<file path="src/rtl/pipe_pkg.sv">
// Shared pipeline types: decoded control bundle, opcode constants, the EX
// bubble bundle and the source-usage helpers used by the RAW interlock.
package pipe_pkg;

  localparam logic [4:0] OP_LOAD  = 5'b00000;
  localparam logic [4:0] OP_IMM   = 5'b00100;
  localparam logic [4:0] OP_AUIPC = 5'b00101;
  localparam logic [4:0] OP_S     = 5'b01000;
  localparam logic [4:0] OP_R     = 5'b01100;
  localparam logic [4:0] OP_LUI   = 5'b01101;
  localparam logic [4:0] OP_B     = 5'b11000;
  localparam logic [4:0] OP_JALR  = 5'b11001;
  localparam logic [4:0] OP_JAL   = 5'b11011;

  localparam logic [3:0] ALU_ADD  = 4'b0000;

  typedef struct packed {
    logic       lui_sel;
    logic       rd_wren;
    logic       insn_vld;
    logic       br_un;
    logic       opa_sel;
    logic       opb_sel;
    logic       mem_wren;
    logic       isload;
    logic [1:0] wb_sel;
    logic [3:0] alu_op;
  } ctrl_t;

  // Bubble bundle: no side effects, ALU left on ADD.
  localparam ctrl_t CTRL_NOP = '{
    lui_sel:  1'b0,
    rd_wren:  1'b0,
    insn_vld: 1'b0,
    br_un:    1'b0,
    opa_sel:  1'b0,
    opb_sel:  1'b0,
    mem_wren: 1'b0,
    isload:   1'b0,
    wb_sel:   2'b00,
    alu_op:   ALU_ADD
  };

  // One in-flight destination tracker entry.
  typedef struct packed {
    logic [4:0] rd;
    logic       wr;
  } slot_t;

  function automatic logic uses_rs1(input logic [4:0] opcode);
    return !((opcode == OP_LUI) || (opcode == OP_AUIPC) || (opcode == OP_JAL));
  endfunction

  function automatic logic uses_rs2(input logic [4:0] opcode);
    return (opcode == OP_R) || (opcode == OP_S) || (opcode == OP_B);
  endfunction

  function automatic logic slot_hit(input slot_t slot,
                                    input logic use1, input logic [4:0] rs1,
                                    input logic use2, input logic [4:0] rs2);
    return slot.wr && ((use1 && (slot.rd == rs1)) || (use2 && (slot.rd == rs2)));
  endfunction

endpackage

</file>
<file path="src/rtl/id_hazard_cmp.sv">
// Combinational RAW compare of the ID sources against the EX/MEM/WB slots.
// HAZARD_WB_BYPASS_EN: when defined, the WB slot is excluded from the compare.
module id_hazard_cmp
  import pipe_pkg::*;
(
  input  logic [4:0] i_opcode,
  input  logic [4:0] i_rs1,
  input  logic [4:0] i_rs2,
  input  logic       i_insn_vld,
  input  logic       i_flush,
  input  slot_t      i_slot_ex,
  input  slot_t      i_slot_mem,
  input  slot_t      i_slot_wb,
  output logic [2:0] o_match,
  output logic       o_stall
);

  // The register file writes in the first half-cycle when bypass is on,
  // so a WB-stage producer is already visible to the ID read.
`ifdef HAZARD_WB_BYPASS_EN
  localparam logic WB_CHECK = 1'b0;
`else
  localparam logic WB_CHECK = 1'b1;
`endif

  logic use1;
  logic use2;

  always_comb begin
    use1       = i_insn_vld && uses_rs1(i_opcode) && (i_rs1 != 5'd0);
    use2       = i_insn_vld && uses_rs2(i_opcode) && (i_rs2 != 5'd0);
    o_match[0] = slot_hit(i_slot_ex,  use1, i_rs1, use2, i_rs2);
    o_match[1] = slot_hit(i_slot_mem, use1, i_rs1, use2, i_rs2);
    o_match[2] = WB_CHECK && slot_hit(i_slot_wb, use1, i_rs1, use2, i_rs2);
    // A flushed ID instruction is discarded, so it never needs to wait.
    o_stall    = (|o_match) && !i_flush;
  end

endmodule

</file>
<file path="src/rtl/id_ex_stage.sv">
// ID/EX pipeline register with RAW interlock: tracks rd of EX/MEM/WB and
// stalls IF/ID while injecting bubbles. Option macro: HAZARD_WB_BYPASS_EN.
module id_ex_stage
  import pipe_pkg::*;
#(
  parameter int XLEN = 32
) (
  input  logic            i_clk,
  input  logic            i_reset,
  input  logic [31:0]     i_instr,
  input  logic [XLEN-1:0] i_pc,
  input  logic [XLEN-1:0] i_rs1_data,
  input  logic [XLEN-1:0] i_rs2_data,
  input  logic [XLEN-1:0] i_imm,
  input  logic            i_lui_sel,
  input  logic            i_rd_wren,
  input  logic            i_insn_vld,
  input  logic            i_br_un,
  input  logic            i_opa_sel,
  input  logic            i_opb_sel,
  input  logic            i_mem_wren,
  input  logic            i_isload,
  input  logic [1:0]      i_wb_sel,
  input  logic [3:0]      i_alu_op,
  input  logic            i_flush,
  output logic            o_stall,
  output logic [31:0]     o_ex_instr,
  output logic [XLEN-1:0] o_ex_pc,
  output logic [XLEN-1:0] o_ex_rs1_data,
  output logic [XLEN-1:0] o_ex_rs2_data,
  output logic [XLEN-1:0] o_ex_imm,
  output logic            o_ex_lui_sel,
  output logic            o_ex_rd_wren,
  output logic            o_ex_insn_vld,
  output logic            o_ex_br_un,
  output logic            o_ex_opa_sel,
  output logic            o_ex_opb_sel,
  output logic            o_ex_mem_wren,
  output logic            o_ex_isload,
  output logic [1:0]      o_ex_wb_sel,
  output logic [3:0]      o_ex_alu_op,
  output logic [4:0]      o_ex_rd
);

  // Handshake: o_stall=1 means ID is not accepted this cycle; upstream must
  // hold PC and IF/ID, and EX receives a bubble. i_flush discards ID instead.

  ctrl_t       id_ctrl;
  ctrl_t       ex_ctrl;
  slot_t       slot_ex;
  slot_t       slot_mem;
  slot_t       slot_wb;
  slot_t       slot_new;
  logic [2:0]  slot_match;
  logic        bubble;
  logic [4:0]  id_rd;

  assign id_rd = i_instr[11:7];

  always_comb begin
    id_ctrl          = CTRL_NOP;
    id_ctrl.lui_sel  = i_lui_sel;
    id_ctrl.rd_wren  = i_rd_wren;
    id_ctrl.insn_vld = i_insn_vld;
    id_ctrl.br_un    = i_br_un;
    id_ctrl.opa_sel  = i_opa_sel;
    id_ctrl.opb_sel  = i_opb_sel;
    id_ctrl.mem_wren = i_mem_wren;
    id_ctrl.isload   = i_isload;
    id_ctrl.wb_sel   = i_wb_sel;
    id_ctrl.alu_op   = i_alu_op;
  end

  id_hazard_cmp u_hazard (
    .i_opcode   (i_instr[6:2]),
    .i_rs1      (i_instr[19:15]),
    .i_rs2      (i_instr[24:20]),
    .i_insn_vld (i_insn_vld),
    .i_flush    (i_flush),
    .i_slot_ex  (slot_ex),
    .i_slot_mem (slot_mem),
    .i_slot_wb  (slot_wb),
    .o_match    (slot_match),
    .o_stall    (o_stall)
  );

  assign bubble = o_stall || i_flush;

  // Only a real, accepted writer of a non-zero register occupies a slot.
  always_comb begin
    slot_new.rd = id_rd;
    slot_new.wr = i_rd_wren && i_insn_vld && (id_rd != 5'd0) && !bubble;
  end

  // Slots shift every cycle, even while stalled, so a stall always drains.
  always_ff @(posedge i_clk or posedge i_reset) begin
    if (i_reset) begin
      slot_ex  <= '0;
      slot_mem <= '0;
      slot_wb  <= '0;
    end else begin
      slot_wb  <= slot_mem;
      slot_mem <= slot_ex;
      slot_ex  <= slot_new;
    end
  end

  always_ff @(posedge i_clk or posedge i_reset) begin
    if (i_reset) begin
      ex_ctrl       <= '0;
      o_ex_instr    <= '0;
      o_ex_pc       <= '0;
      o_ex_rs1_data <= '0;
      o_ex_rs2_data <= '0;
      o_ex_imm      <= '0;
      o_ex_rd       <= '0;
    end else if (bubble) begin
      ex_ctrl       <= CTRL_NOP;
      o_ex_instr    <= '0;
      o_ex_pc       <= '0;
      o_ex_rs1_data <= '0;
      o_ex_rs2_data <= '0;
      o_ex_imm      <= '0;
      o_ex_rd       <= '0;
    end else begin
      ex_ctrl       <= id_ctrl;
      o_ex_instr    <= i_instr;
      o_ex_pc       <= i_pc;
      o_ex_rs1_data <= i_rs1_data;
      o_ex_rs2_data <= i_rs2_data;
      o_ex_imm      <= i_imm;
      o_ex_rd       <= id_rd;
    end
  end

  assign o_ex_lui_sel  = ex_ctrl.lui_sel;
  assign o_ex_rd_wren  = ex_ctrl.rd_wren;
  assign o_ex_insn_vld = ex_ctrl.insn_vld;
  assign o_ex_br_un    = ex_ctrl.br_un;
  assign o_ex_opa_sel  = ex_ctrl.opa_sel;
  assign o_ex_opb_sel  = ex_ctrl.opb_sel;
  assign o_ex_mem_wren = ex_ctrl.mem_wren;
  assign o_ex_isload   = ex_ctrl.isload;
  assign o_ex_wb_sel   = ex_ctrl.wb_sel;
  assign o_ex_alu_op   = ex_ctrl.alu_op;

endmodule
</file>
<file path="config.mk">
export PLATFORM = ihp-sg13g2
export DESIGN_NAME = id_ex_stage
export DESIGN_NICKNAME = d
export VERILOG_FILES = /design/src/rtl/pipe_pkg.sv /design/src/rtl/id_hazard_cmp.sv /design/src/rtl/id_ex_stage.sv
export SDC_FILE = /design/constraint.sdc
export NUM_CORES = 1
export LEC_CHECK = 0
export ABC_AREA = 1
export BUFFER_PORTS_ARGS = -buffer_cell sg13g2_buf_1
export CAP_MARGIN = 20
export CORE_MARGIN = 25
export CORE_UTILIZATION = 48
export CTS_BUF_LIST = sg13g2_buf_16
export DETAILED_ROUTE_END_ITERATION = 8
export HOLD_SLACK_MARGIN = 0.12
export PLACE_DENSITY = 0.9
export SYNTH_ARGS = -nofsm -noshare
export SYNTH_HDL_FRONTEND = slang
export SYNTH_SLANG_ARGS = --single-unit
</file>
<file path="constraint.sdc">
create_clock -name i_clk -period 4.7 [get_ports i_clk]
set_input_delay 0.235 -clock i_clk [delete_from_list [all_inputs] [get_ports i_clk]]
set_output_delay 0.235 -clock i_clk [all_outputs]
set_load 0.01 [all_outputs]
</file>
==> results of run 1 <==
==> stage by stage <==
stage	total power, uW	cell area [sq um]	hold slack, ns
after detailed placement	2570	15600	0.202
after floorplan	2510	13500	0.193
after global placement	2570	15600	0.199
final	4760	20400	0.147
after global routing	4860	20400	0.121
after CTS	4740	20400	0.127
==> power groups by stage <==
stage,logic [uW],clock network (uW),registers [uW]
after floorplan,149,0,2360
after global placement,246,0,2320
after detailed placement,252,0,2320
after CTS,337,2090,2310
after global routing,369,2180,2320
final,346,2100,2310
==> area by class of cell <==
class / count / area [sq um]
clock buffer: 49 / 2220
fill: 946 / 6750
inverter: 12 / 72.6
multi-input combinational: 265 / 3120
sequential: 192 / 9410
timing repair buffer: 570 / 5580
==> path summary, 6_finish.rpt <==
kind	startpoint	to	slack, ns	cells after the start
setup / recovery	i_instr[3]	o_ex_isload	2.27	15
hold / removal	i_rd_wren	slot_ex[0]	0.15	3
setup reg to reg	slot_mem[1]	o_ex_isload	2.53	16
hold reg to reg	slot_mem[0]	slot_wb[0]	0.20	0
max in group asynchronous	i_reset	o_ex_pc[19]	3.19	7
min in group asynchronous	i_reset	o_ex_imm[1]	0.32	2
==> cells by family after synthesis <==
logic type,synth area share (%)
buffers and inverters,7.19
AOI/OAI and AO/OA,0.134
and+or+nand+nor,20.1
xor gates and xnor gates,2.90
DFF,69.7
==> registers in the layout, indices dropped and copies added, names as in the netlist <==
register / count
o_ex_wb_sel: 2
o_ex_isload: 1
o_ex_rd: 4
o_ex_rs2_data: 32
slot_wb: 6
o_ex_lui_sel: 1
o_ex_instr: 28
o_ex_opb_sel: 1
o_ex_rs1_data: 32
slot_mem: 6
o_ex_opa_sel: 1
o_ex_rd_wren: 1
o_ex_br_un: 1
o_ex_mem_wren: 1
slot_ex: 6
o_ex_pc: 32
o_ex_imm: 32
o_ex_insn_vld: 1
o_ex_alu_op: 4
==> Yosys cell counts, drive strengths merged <==
| cell type | n |
|---|---|
| a21oi | 2 |
| buf | 24 |
| dfrbpq | 192 |
| inv | 12 |
| nand2 | 27 |
| nand2b | 1 |
| nand3 | 8 |
| nor2 | 24 |
| nor2b | 172 |
| nor3 | 4 |
| xnor2 | 11 |
| xor2 | 16 |
==> tightest hold or removal path, cell delays in order <==
cell,delay [ns]
buf_1,0.06
nand3_1,0.06
nor2b_1,0.04
==> per-layer routing <==
metal | wire, um | GRT usage [%]
Metal4 | 1420 | 0.607
Metal5 | 154 | 0.109
Metal2 | 22500 | 29.7
Metal3 | 16700 | 16.2
==> reports/qor.csv, run 1 <==
stage;metric;value;unit
run_status;status;finished with violations;
run_status;failed_checks;fanout limit;
cells_and_area;utilization;75.1;%
sta;rsz0062_at_grt;false;
cells_and_area;finalNonFillerCells;1088;
drt;first_pass_iters;4;
cells_and_area;final_cell_mix;buf_1 (411), dfrbpq_1 (192), nor2b_2 (166), dlygate4sd3_1 (159), buf_16 (49);
yosys;syn-cell-area;13500;sq um
floorplanning;die_h;218;um
clock_tree;cts.htree.levels;5;
sta;worst_slack;2.27;ns
clock_tree;post-cts-setup-buffers;0;
clock_tree;cts_num_sinks;192;
power;seq_power_share;48.6;%
critical_path;cpPeakStageDelay;0.38;ns
floorplanning;die_w;218;um
critical_path;crit_required;4.86;ns
placement;place_ws;2.41;ns
drt;vias_per_cell;5.47;
clock_tree;cts_tree;done;
yosys;synth_warnings;1;
critical_path;critPathBufInv;6;
critical_path;crit_family;buffers and inverters;
drt;routed_wl;40700;um
global_route;grtUsageTotal;11.3;%
sta;min_period;2.43;ns
drt;post-route-drc-count;0;
floorplanning;die-area;47400;sq um
power;p_sw_share;16.1;%
sta;final-setup-viol-count;0;
sta;hold_viol_final;0;
floorplanning;core;27200;sq um
drt;ant_nets;0;
yosys;ys_seq_area_share;69.7;%
global_route;grt_overflow;0;
yosys;ys_seq_elements;192;
cells_and_area;final_common_cell;buf_1;
critical_path;worstSetupEndpointType;register;
clock_tree;cts.path.max_buffers;3;
drt;drtIter0Drc;288;
sta;slew_headroom;89.2;%
critical_path;crit_top_cell;buf_1;
power;clkPwrFrac;44.1;%
clock_tree;cts_hold_buf;159;
sta;finClkSkew;0.00670;ns
flow_run;max_cap_violations;0;
sta;timing.final.crit_share;51.6;%
global_route;first_global_vias;6301;
global_route;grt_max_degree;17;
critical_path;critical_path.cell_chain;dlygate4sd3_1, buf_1, nor2_1, nand3_1, nor2_2, nand3_1, nand2_1, nand2_1, nor2b_2, nand2_2, buf_1, buf_1, buf_1, buf_1, nor2b_2;
cells_and_area;area_growth;51.1;%
global_route;antenna_found_initial;0;
yosys;ys_top_cells_by_area;dfrbpq_1 (70%), nor2b_2 (16%), buf_16 (6.4%);
clock_tree;clock_latency;0.29;ns
cells_and_area;antenna_cells;0;
hold_path;min_path_type;input port to register;
drt;via_count;5950;
power;ir_drop;3.35;mV
power;internal-power;3990;uW
sta;max_freq;412;MHz
yosys;syn_inst;493;
yosys;yosysTopAreaCell;dfrbpq_1;
cells_and_area;fin_nets;1267;
drt;avgRoutedWirePerCell;37.4;um
floorplanning;start_util;49.7;%
clock_tree;clockRootBuffer;buf_16;
critical_path;worstSetupPathType;input port to register;
power;power.density;233;nW/um^2
yosys;synth_top_area_share;69.7;%
sta;worstMarginPinSlew;0.272;ns
power;switchingPower;765;uW
sta;drv_fanout;1;
critical_path;cp.arrival;2.59;ns
floorplanning;rows;43;
critical_path;cp_slowest_cell;dlygate4sd3_1;
floorplanning;taps;0;
yosys;syn-num-nets;670;
power;p_comb_share;7.3;%
floorplanning;io_pins;357;
power;power_leakage;0.659;uW
global_route;grt_pass1_wl;57600;um
placement;portBuffers;356;
yosys;avgSynthCellArea;27.4;sq um
clock_tree;cts-resized-gates;0;
placement;hpwl;27000;um
clock_tree;path_clk_slew;0.02;ns
placement;dp_cells;880;
yosys;post_synth_num_cell_types;17;
sta;tns;0;ns
cells_and_area;drive_above_1_share;21.7;%
critical_path;critPathLaunchType;input port;
sta;slew_viol_final;0;
placement;globalplace.congestion;0.631;
clock_tree;numCtsBuffers;49;
critical_path;cp_max_fo;8;
(Power assumes the default switching activity.)
==> run 2: changes to the inputs <==
Settings changed: CORE_UTILIZATION 48 to 43, PLACE_DENSITY 0.9 to 0.85.
Clock period 4.7 ns to 2.12 ns, I/O delays scaled along.
==> run 2 against run 1 <==
The run still ends with fanout limit unresolved. Die area up 8.9%. Cell count grew 2.5%. Global-route usage is 1.4 points lower. Critical path depth is 1 lower. Wire length fell by 3.8%. Clock skew shrank 0.0030 ns. Core utilization decreased by 7.4 points. Non-clock buffer count grew 27. Largest power group unchanged.
==> reports/qor.csv, run 2 (synthesis gave the netlist of run 1 again) <==
stage;metric;value;unit;change
clock_tree;cts_hold_buf;178;;+12%
sta;timing.final.crit_share;86.1;%;
critical_path;cp_max_fo;8;;unchanged
floorplanning;taps;0;;unchanged
clock_tree;cts-resized-gates;0;;unchanged
cells_and_area;finalNonFillerCells;1115;;+2.5%
flow_run;max_cap_violations;0;;unchanged
cells_and_area;fin_nets;1294;;+2.1%
hold_path;whs_path_depth;0;;-3
drt;metal2_length;21900;um;-2.7%
clock_tree;cts.path.max_buffers;3;;unchanged
power;p_comb_share;7.5;%;+0.2 points
clock_tree;clock_latency;0.28;ns;about the same
floorplanning;core;30700;sq um;+13%
hold_path;holdCritStartpoint;slot_ex[0];;
clock_tree;post-cts-setup-buffers;0;;unchanged
critical_path;crit_required;2.28;ns;-2.58 ns
clock_tree;cts_num_sinks;192;;unchanged
power;ir_drop;6.84;mV;+100%
floorplanning;start_util;44.0;%;-5.8 points
clock_tree;clockRootBuffer;buf_16;;
drt;metal3_length;16200;um;-2.6%
sta;final-setup-viol-count;0;;unchanged
drt;routed_wl;39200;um;-3.8%
placement;portBuffers;356;;unchanged
drt;vias_per_cell;5.12;;-6.5%
sta;rsz0062_at_grt;false;;
cells_and_area;antenna_cells;0;;unchanged
placement;globalplace.congestion;0.614;;-2.8%
floorplanning;die-area;51600;sq um;+8.9%
sta;min_period;1.82;ns;
sta;hold_viol_final;0;;unchanged
clock_tree;cts.htree.levels;5;;unchanged
global_route;antenna_found_initial;0;;unchanged
critical_path;cp-startpoint;i_instr[5];;
sta;slew_headroom;88.5;%;-0.62 points
floorplanning;die_w;227;um;+4.4%
sta;slew_viol_final;0;;unchanged
drt;metal4_wirelength;1060;um;-25%
global_route;grt_pass1_wl;54700;um;-5.1%
cells_and_area;final_cell_mix;buf_1 (410), dfrbpq_1 (192), dlygate4sd3_1 (178), nor2b_2 (166), buf_16 (49);;
clock_tree;cts_tree;done;;
power;clkPwrFrac;43.8;%;-0.3 points
drt;via_count;5704;;-4.1%
run_status;status;finished with violations;;
placement;hpwl;27600;um;+2.1%
sta;drv_fanout;1;;unchanged
power;power_leakage;0.853;uW;+29%
power;seq_power_share;48.7;%;about the same
global_route;grtUsageTotal;9.87;%;-1.4 points
critical_path;cp.arrival;1.98;ns;-0.61 ns
global_route;grt_overflow;0;;unchanged
power;power.density;505;nW/um^2;+120%
power;internal-power;8870;uW;+120%
floorplanning;die_h;227;um;+4.4%
cells_and_area;drive_above_1_share;22.1;%;+0.37 points
drt;post-route-drc-count;0;;unchanged
drt;drtIter0Drc;274;;-4.9%
sta;finClkSkew;0.00372;ns;-0.00298 ns
critical_path;critical_path.cell_chain;dlygate4sd3_1, buf_1, nand2_1, inv_1, nand3_1, nor2_2, nand3_1, nand2_1, nand2_1, nor2b_2, nand2_2, buf_1, buf_1, nor2b_2;;
critical_path;cp_slowest_cell;dlygate4sd3_1;;
placement;dp_cells;888;;+0.91%
critical_path;critPathLaunchType;input port;;
cells_and_area;final_common_cell;buf_1;;
floorplanning;io_pins;357;;unchanged
run_status;failed_checks;fanout limit;;
global_route;first_global_vias;6115;;-3.0%
cells_and_area;n_fill_cell;1262;;+33%
critical_path;worstSetupEndpointType;register;;
global_route;grt_max_degree;17;;unchanged
power;p_sw_share;15.6;%;-0.48 points
placement;place_ws;0.436;ns;-1.97 ns
critical_path;r2r_cells;11;;-5
sta;tns;0;ns;unchanged
sta;worst_slack;0.296;ns;-1.98 ns
floorplanning;rows;46;;+7.0%
power;switchingPower;1640;uW;+110%
critical_path;worstSetupPathType;input port to register;;
drt;avgRoutedWirePerCell;35.1;um;-6.1%
sta;max_freq;548;MHz;
drt;ant_nets;0;;unchanged
sta;worstMarginPinSlew;0.287;ns;+0.0155 ns
hold_path;min_path_type;register to register;;
critical_path;r2r_start;slot_ex[3];;
critical_path;reg2reg_slack;0.50;ns;-2.03 ns
clock_tree;numCtsBuffers;49;;unchanged
critical_path;cpPeakStageDelay;0.37;ns;about the same
clock_tree;path_clk_slew;0.02;ns;about the same
drt;first_pass_iters;4;;unchanged
cells_and_area;area_growth;54.1;%;
==> run 2: cell types whose count changed in the layout (fill, tap and decap cells not counted) <==
cell,previous run,this run
inv_2,4,5
inv_1,8,7
dlygate4sd3_1,159,178
buf_1,411,410
buf_8,0,1
buf_2,0,8
==> run 2: cell type report <==
type / count / area [sq um] / share of cell area (%)
Multi-Input combinational cell: 265 / 3120 / 15.0
Clock buffer: 49 / 2220 / 10.7
Inverter: 12 / 74.4 / 0.358
Timing Repair Buffer: 597 / 5980 / 28.7
Sequential cell: 192 / 9410 / 45.2
==> run 2: routing by layer <==
metal / vias up / GRT usage, % / share of wire (%)
Metal2: 2651 / 25.7 / 56
Metal4: 0 / 0.374 / 2.7
Metal5: - / 0 / 0
Metal1: 2923 / - / -
Metal3: 130 / 14.7 / 41
==> run 2: path summary, 6_finish.rpt <==
check                                          to
worst max-delay path            o_ex_rs1_data[19]
worst min-delay path                  slot_mem[0]
worst max register to register  o_ex_rs1_data[19]
worst min register to register        slot_mem[0]
max in group asynchronous       o_ex_rs1_data[19]
min in group asynchronous             o_ex_pc[16]
==> run 2: worst max-delay path: cells and delay by family <==
family	cells	cell delay [ns]
buffers and inverters	5	1.11
AND/OR/NAND/NOR	9	0.77
==> run 2: metrics by stage <==
step           utilization, %  total power [uW]  hold slack [ns]  instance area, sq um
6_report                 67.7             10500            0.207                 20800
5_1_grt                  67.7             10800            0.222                 20800
4_1_cts                  67.7             10500            0.215                 20800
3_5_place_dp             51.0              5710            0.202                 15700
3_3_place_gp             51.0              5700            0.204                 15700
2_1_floorplan               -              5530            0.138                 13500
==> run 2: power groups by stage <==
stage / sequential, uW / clock (uW) / combinational [uW]
after global routing: 5130 / 4790 / 842
after global placement: 5140 / 0 / 558
after floorplan: 5200 / 0 / 331
after detailed placement: 5150 / 0 / 568
after CTS: 5120 / 4630 / 776
final: 5120 / 4600 / 790
==> run 3: changes to the inputs <==
Settings changed: CORE_MARGIN 25 to 20, SYNTH_HIERARCHICAL from default to 1.
==> run 3 against run 2 <==
The flow still finishes with violations (fanout limit). Combinational power decreased by 2%. Wire length decreased by 3.3%. Non-clock buffer count increased by 3. Register-to-register slack about the same. Synthesized cell count decreased by 1.6%. Via count increased by 3.6%. Global-route usage increased by 0.73 points. Critical endpoint is now o_ex_rs1_data[5]. Largest cell class unchanged.
==> reports/qor.csv, run 3 <==
stage;metric;value;unit;change
run_status;status;finished with violations;;
run_status;failed_checks;fanout limit;;
placement;postPlaceCellArea;15700;sq um;-0.12%
drt;routed_wl;37900;um;-3.3%
sta;tns;0;ns;unchanged
sta;slew_viol_final;0;;unchanged
critical_path;cp.arrival;1.95;ns;-0.03 ns
clock_tree;clock_latency;0.28;ns;about the same
clock_tree;clockRootBuffer;buf_16;;
cells_and_area;antenna_cells;0;;unchanged
global_route;grt_overflow;0;;unchanged
sta;max_freq;557;MHz;+1.7%
yosys;syn-cell-area;13400;sq um;-0.59%
drt;vias_per_cell;5.32;;+4.1%
critical_path;critPathBufInv;5;;unchanged
sta;min_period;1.79;ns;-0.0305 ns
critical_path;cp_max_fo;8;;unchanged
sta;timing.hold.ws;0.182;ns;-0.0255 ns
cells_and_area;area_growth;54.5;%;
critical_path;crit_required;2.28;ns;about the same
floorplanning;taps;0;;unchanged
yosys;syn-num-nets;662;;-1.2%
clock_tree;cts_tree;done;;
drt;metal4_wirelength;1460;um;+38%
critical_path;cpPeakStageDelay;0.36;ns;about the same
critical_path;r2r_end;o_ex_rs1_data[5];;
sta;final-setup-viol-count;0;;unchanged
hold_path;min_path_type;input port to asynchronous set/reset pin;;
cells_and_area;fin_nets;1289;;-0.39%
critical_path;crit_family;buffers and inverters;;
sta;worstMarginPinSlew;0.266;ns;-0.0214 ns
sta;hold_viol_final;0;;unchanged
clock_tree;cts.path.max_buffers;3;;unchanged
clock_tree;cts.htree.levels;5;;unchanged
cells_and_area;drive_above_1_share;20.8;%;-1.3 points
sta;rsz0062_at_grt;false;;
critical_path;cp_slowest_cell;dlygate4sd3_1;;
yosys;synth_warnings;4;;+3
floorplanning;rows;46;;unchanged
critical_path;reg2reg_slack;0.50;ns;about the same
power;power.density;508;nW/um^2;+0.42%
global_route;grt_max_degree;17;;unchanged
critical_path;r2r_start;slot_ex[3];;
drt;via_count;5909;;+3.6%
cells_and_area;final_cell_mix;buf_1 (421), dfrbpq_1 (192), dlygate4sd3_1 (175), nor2b_2 (161), buf_16 (49);;
sta;timing.final.crit_share;84.6;%;-1.4 points
flow_run;max_cap_violations;0;;unchanged
yosys;syn_inst;485;;-1.6%
critical_path;critPathLaunchType;input port;;
drt;first_pass_iters;4;;unchanged
floorplanning;die-area;46900;sq um;-9.1%
drt;metal2_length;21900;um;+0.34%
power;ir_drop;8.74;mV;+28%
sta;drv_fanout;1;;unchanged
floorplanning;io_pins;357;;unchanged
clock_tree;numCtsBuffers;49;;unchanged
critical_path;r2r_cells;14;;+3
power;power_leakage;0.850;uW;-0.38%
global_route;grt_pass1_wl;54300;um;-0.70%
cells_and_area;finalInstanceArea;20700;sq um;-0.32%
critical_path;worstSetupEndpointType;register;;
clock_tree;cts_num_sinks;192;;unchanged
critical_path;worstSetupPathType;input port to register;;
global_route;first_global_vias;6209;;+1.5%
clock_tree;path_clk_slew;0.02;ns;about the same
floorplanning;die_h;217;um;-4.6%
floorplanning;core;30600;sq um;-0.27%
cells_and_area;final_common_cell;buf_1;;
placement;hpwl;25000;um;-9.3%
drt;drtIter0Drc;241;;-12%
global_route;grtUsageTotal;10.6;%;+0.73 points
global_route;antenna_found_initial;0;;unchanged
placement;portBuffers;356;;unchanged
drt;post-route-drc-count;0;;unchanged
sta;slew_headroom;89.4;%;+0.85 points
floorplanning;start_util;43.8;%;-0.14 points
drt;ant_nets;0;;unchanged
placement;globalplace.congestion;0.642;;+4.6%
drt;metal3_length;14500;um;-11%
sta;finClkSkew;0.00563;ns;+0.00191 ns
drt;avgRoutedWirePerCell;34.1;um;-2.8%
critical_path;critical_path.cell_chain;dlygate4sd3_1, buf_1, xnor2_1, nand3_1, nor2b_1, nand2_1, nand2_1, nand2_2, nand2_2, nor2b_2, nor2b_2, nor2_2, inv_4, buf_1, buf_1, nor2b_2;;
floorplanning;die_w;217;um;-4.6%
yosys;avgSynthCellArea;27.7;sq um;+1.0%
-- run 3: cell count changes in the layout (fill, tap and decap cells not counted), moves of 2 or more --
| cell | change |
|---|---|
| nor2b_2 | -5 |
| nor2b_1 | +12 |
| nor2_2 | -4 |
| buf_2 | -5 |
| inv_2 | -3 |
| nor2_1 | -2 |
| buf_1 | +11 |
| inv_1 | -4 |
| nor3_2 | +2 |
| dlygate4sd3_1 | -3 |
| nor3_1 | -2 |
| nand2_1 | -3 |
-- run 3: routing by layer --
| layer | vias to the layer above | global-route usage (%) | part of all wire [%] |
|---|---|---|---|
| Metal1 | 2913 | - | - |
| Metal2 | 2836 | 29.3 | 58 |
| Metal3 | 160 | 14.3 | 38 |
| Metal4 | 0 | 0.654 | 3.9 |
| Metal5 | - | 0 | 0 |
-- run 3: through the flow --
step	total power (uW)	cells	setup slack [ns]	util, %
after floorplan	5510	485	0.151	-
after global placement	5670	886	0.501	51.1
after detailed placement	5690	886	0.452	51.1
after CTS	10500	1110	0.377	67.7
after global routing	10800	1110	0.187	67.7
final	10500	1110	0.326	67.7
-- run 3: worst register-to-register path, stage by stage, from the launching register on --
cell      delay [ns]
dfrbpq_1        0.21
xnor2_1         0.13
nand3_1         0.09
nor2b_1         0.10
nand2_1         0.07
nand2_1         0.05
nand2_2         0.05
nand2_2         0.04
nor2b_2         0.03
nor2b_2         0.06
nor2_2          0.06
inv_4           0.05
buf_1           0.20
buf_1           0.28
nor2b_2         0.07
-- run 3: cell type report --
| cell class | count | area [sq um] |
|---|---|---|
| sequential | 192 | 9410 |
| clock buffer | 49 | 2220 |
| fill | 1251 | 9890 |
| inverter | 6 | 41.7 |
| multi-input combinational | 263 | 3110 |
| timing repair buffer | 600 | 5950 |
-- run 3: power breakdown --
group	switching, uW	total [uW]	internal [uW]
sequential	39.2	5110	5070
clock	1290	4640	3350
combinational	338	778	441
-- run 3: worst max-delay path by stage --
stage,cells after the start,startpoint,to
floorplan,1,i_reset,o_ex_alu_op[0]
global placement,15,i_instr[15],o_ex_rs1_data[7]
detailed placement,15,i_instr[15],o_ex_rs1_data[10]
CTS,16,i_instr[15],o_ex_rs1_data[5]
global route,16,i_instr[17],o_ex_rs1_data[5]
finish,16,i_instr[17],o_ex_rs1_data[5]
-- run 3: timing repair --
item                      4_1_cts  5_1_grt
setup buffers                   0        0
hold endpoints to repair      180        0
hold buffers                  175        0
gates resized for setup         0        0
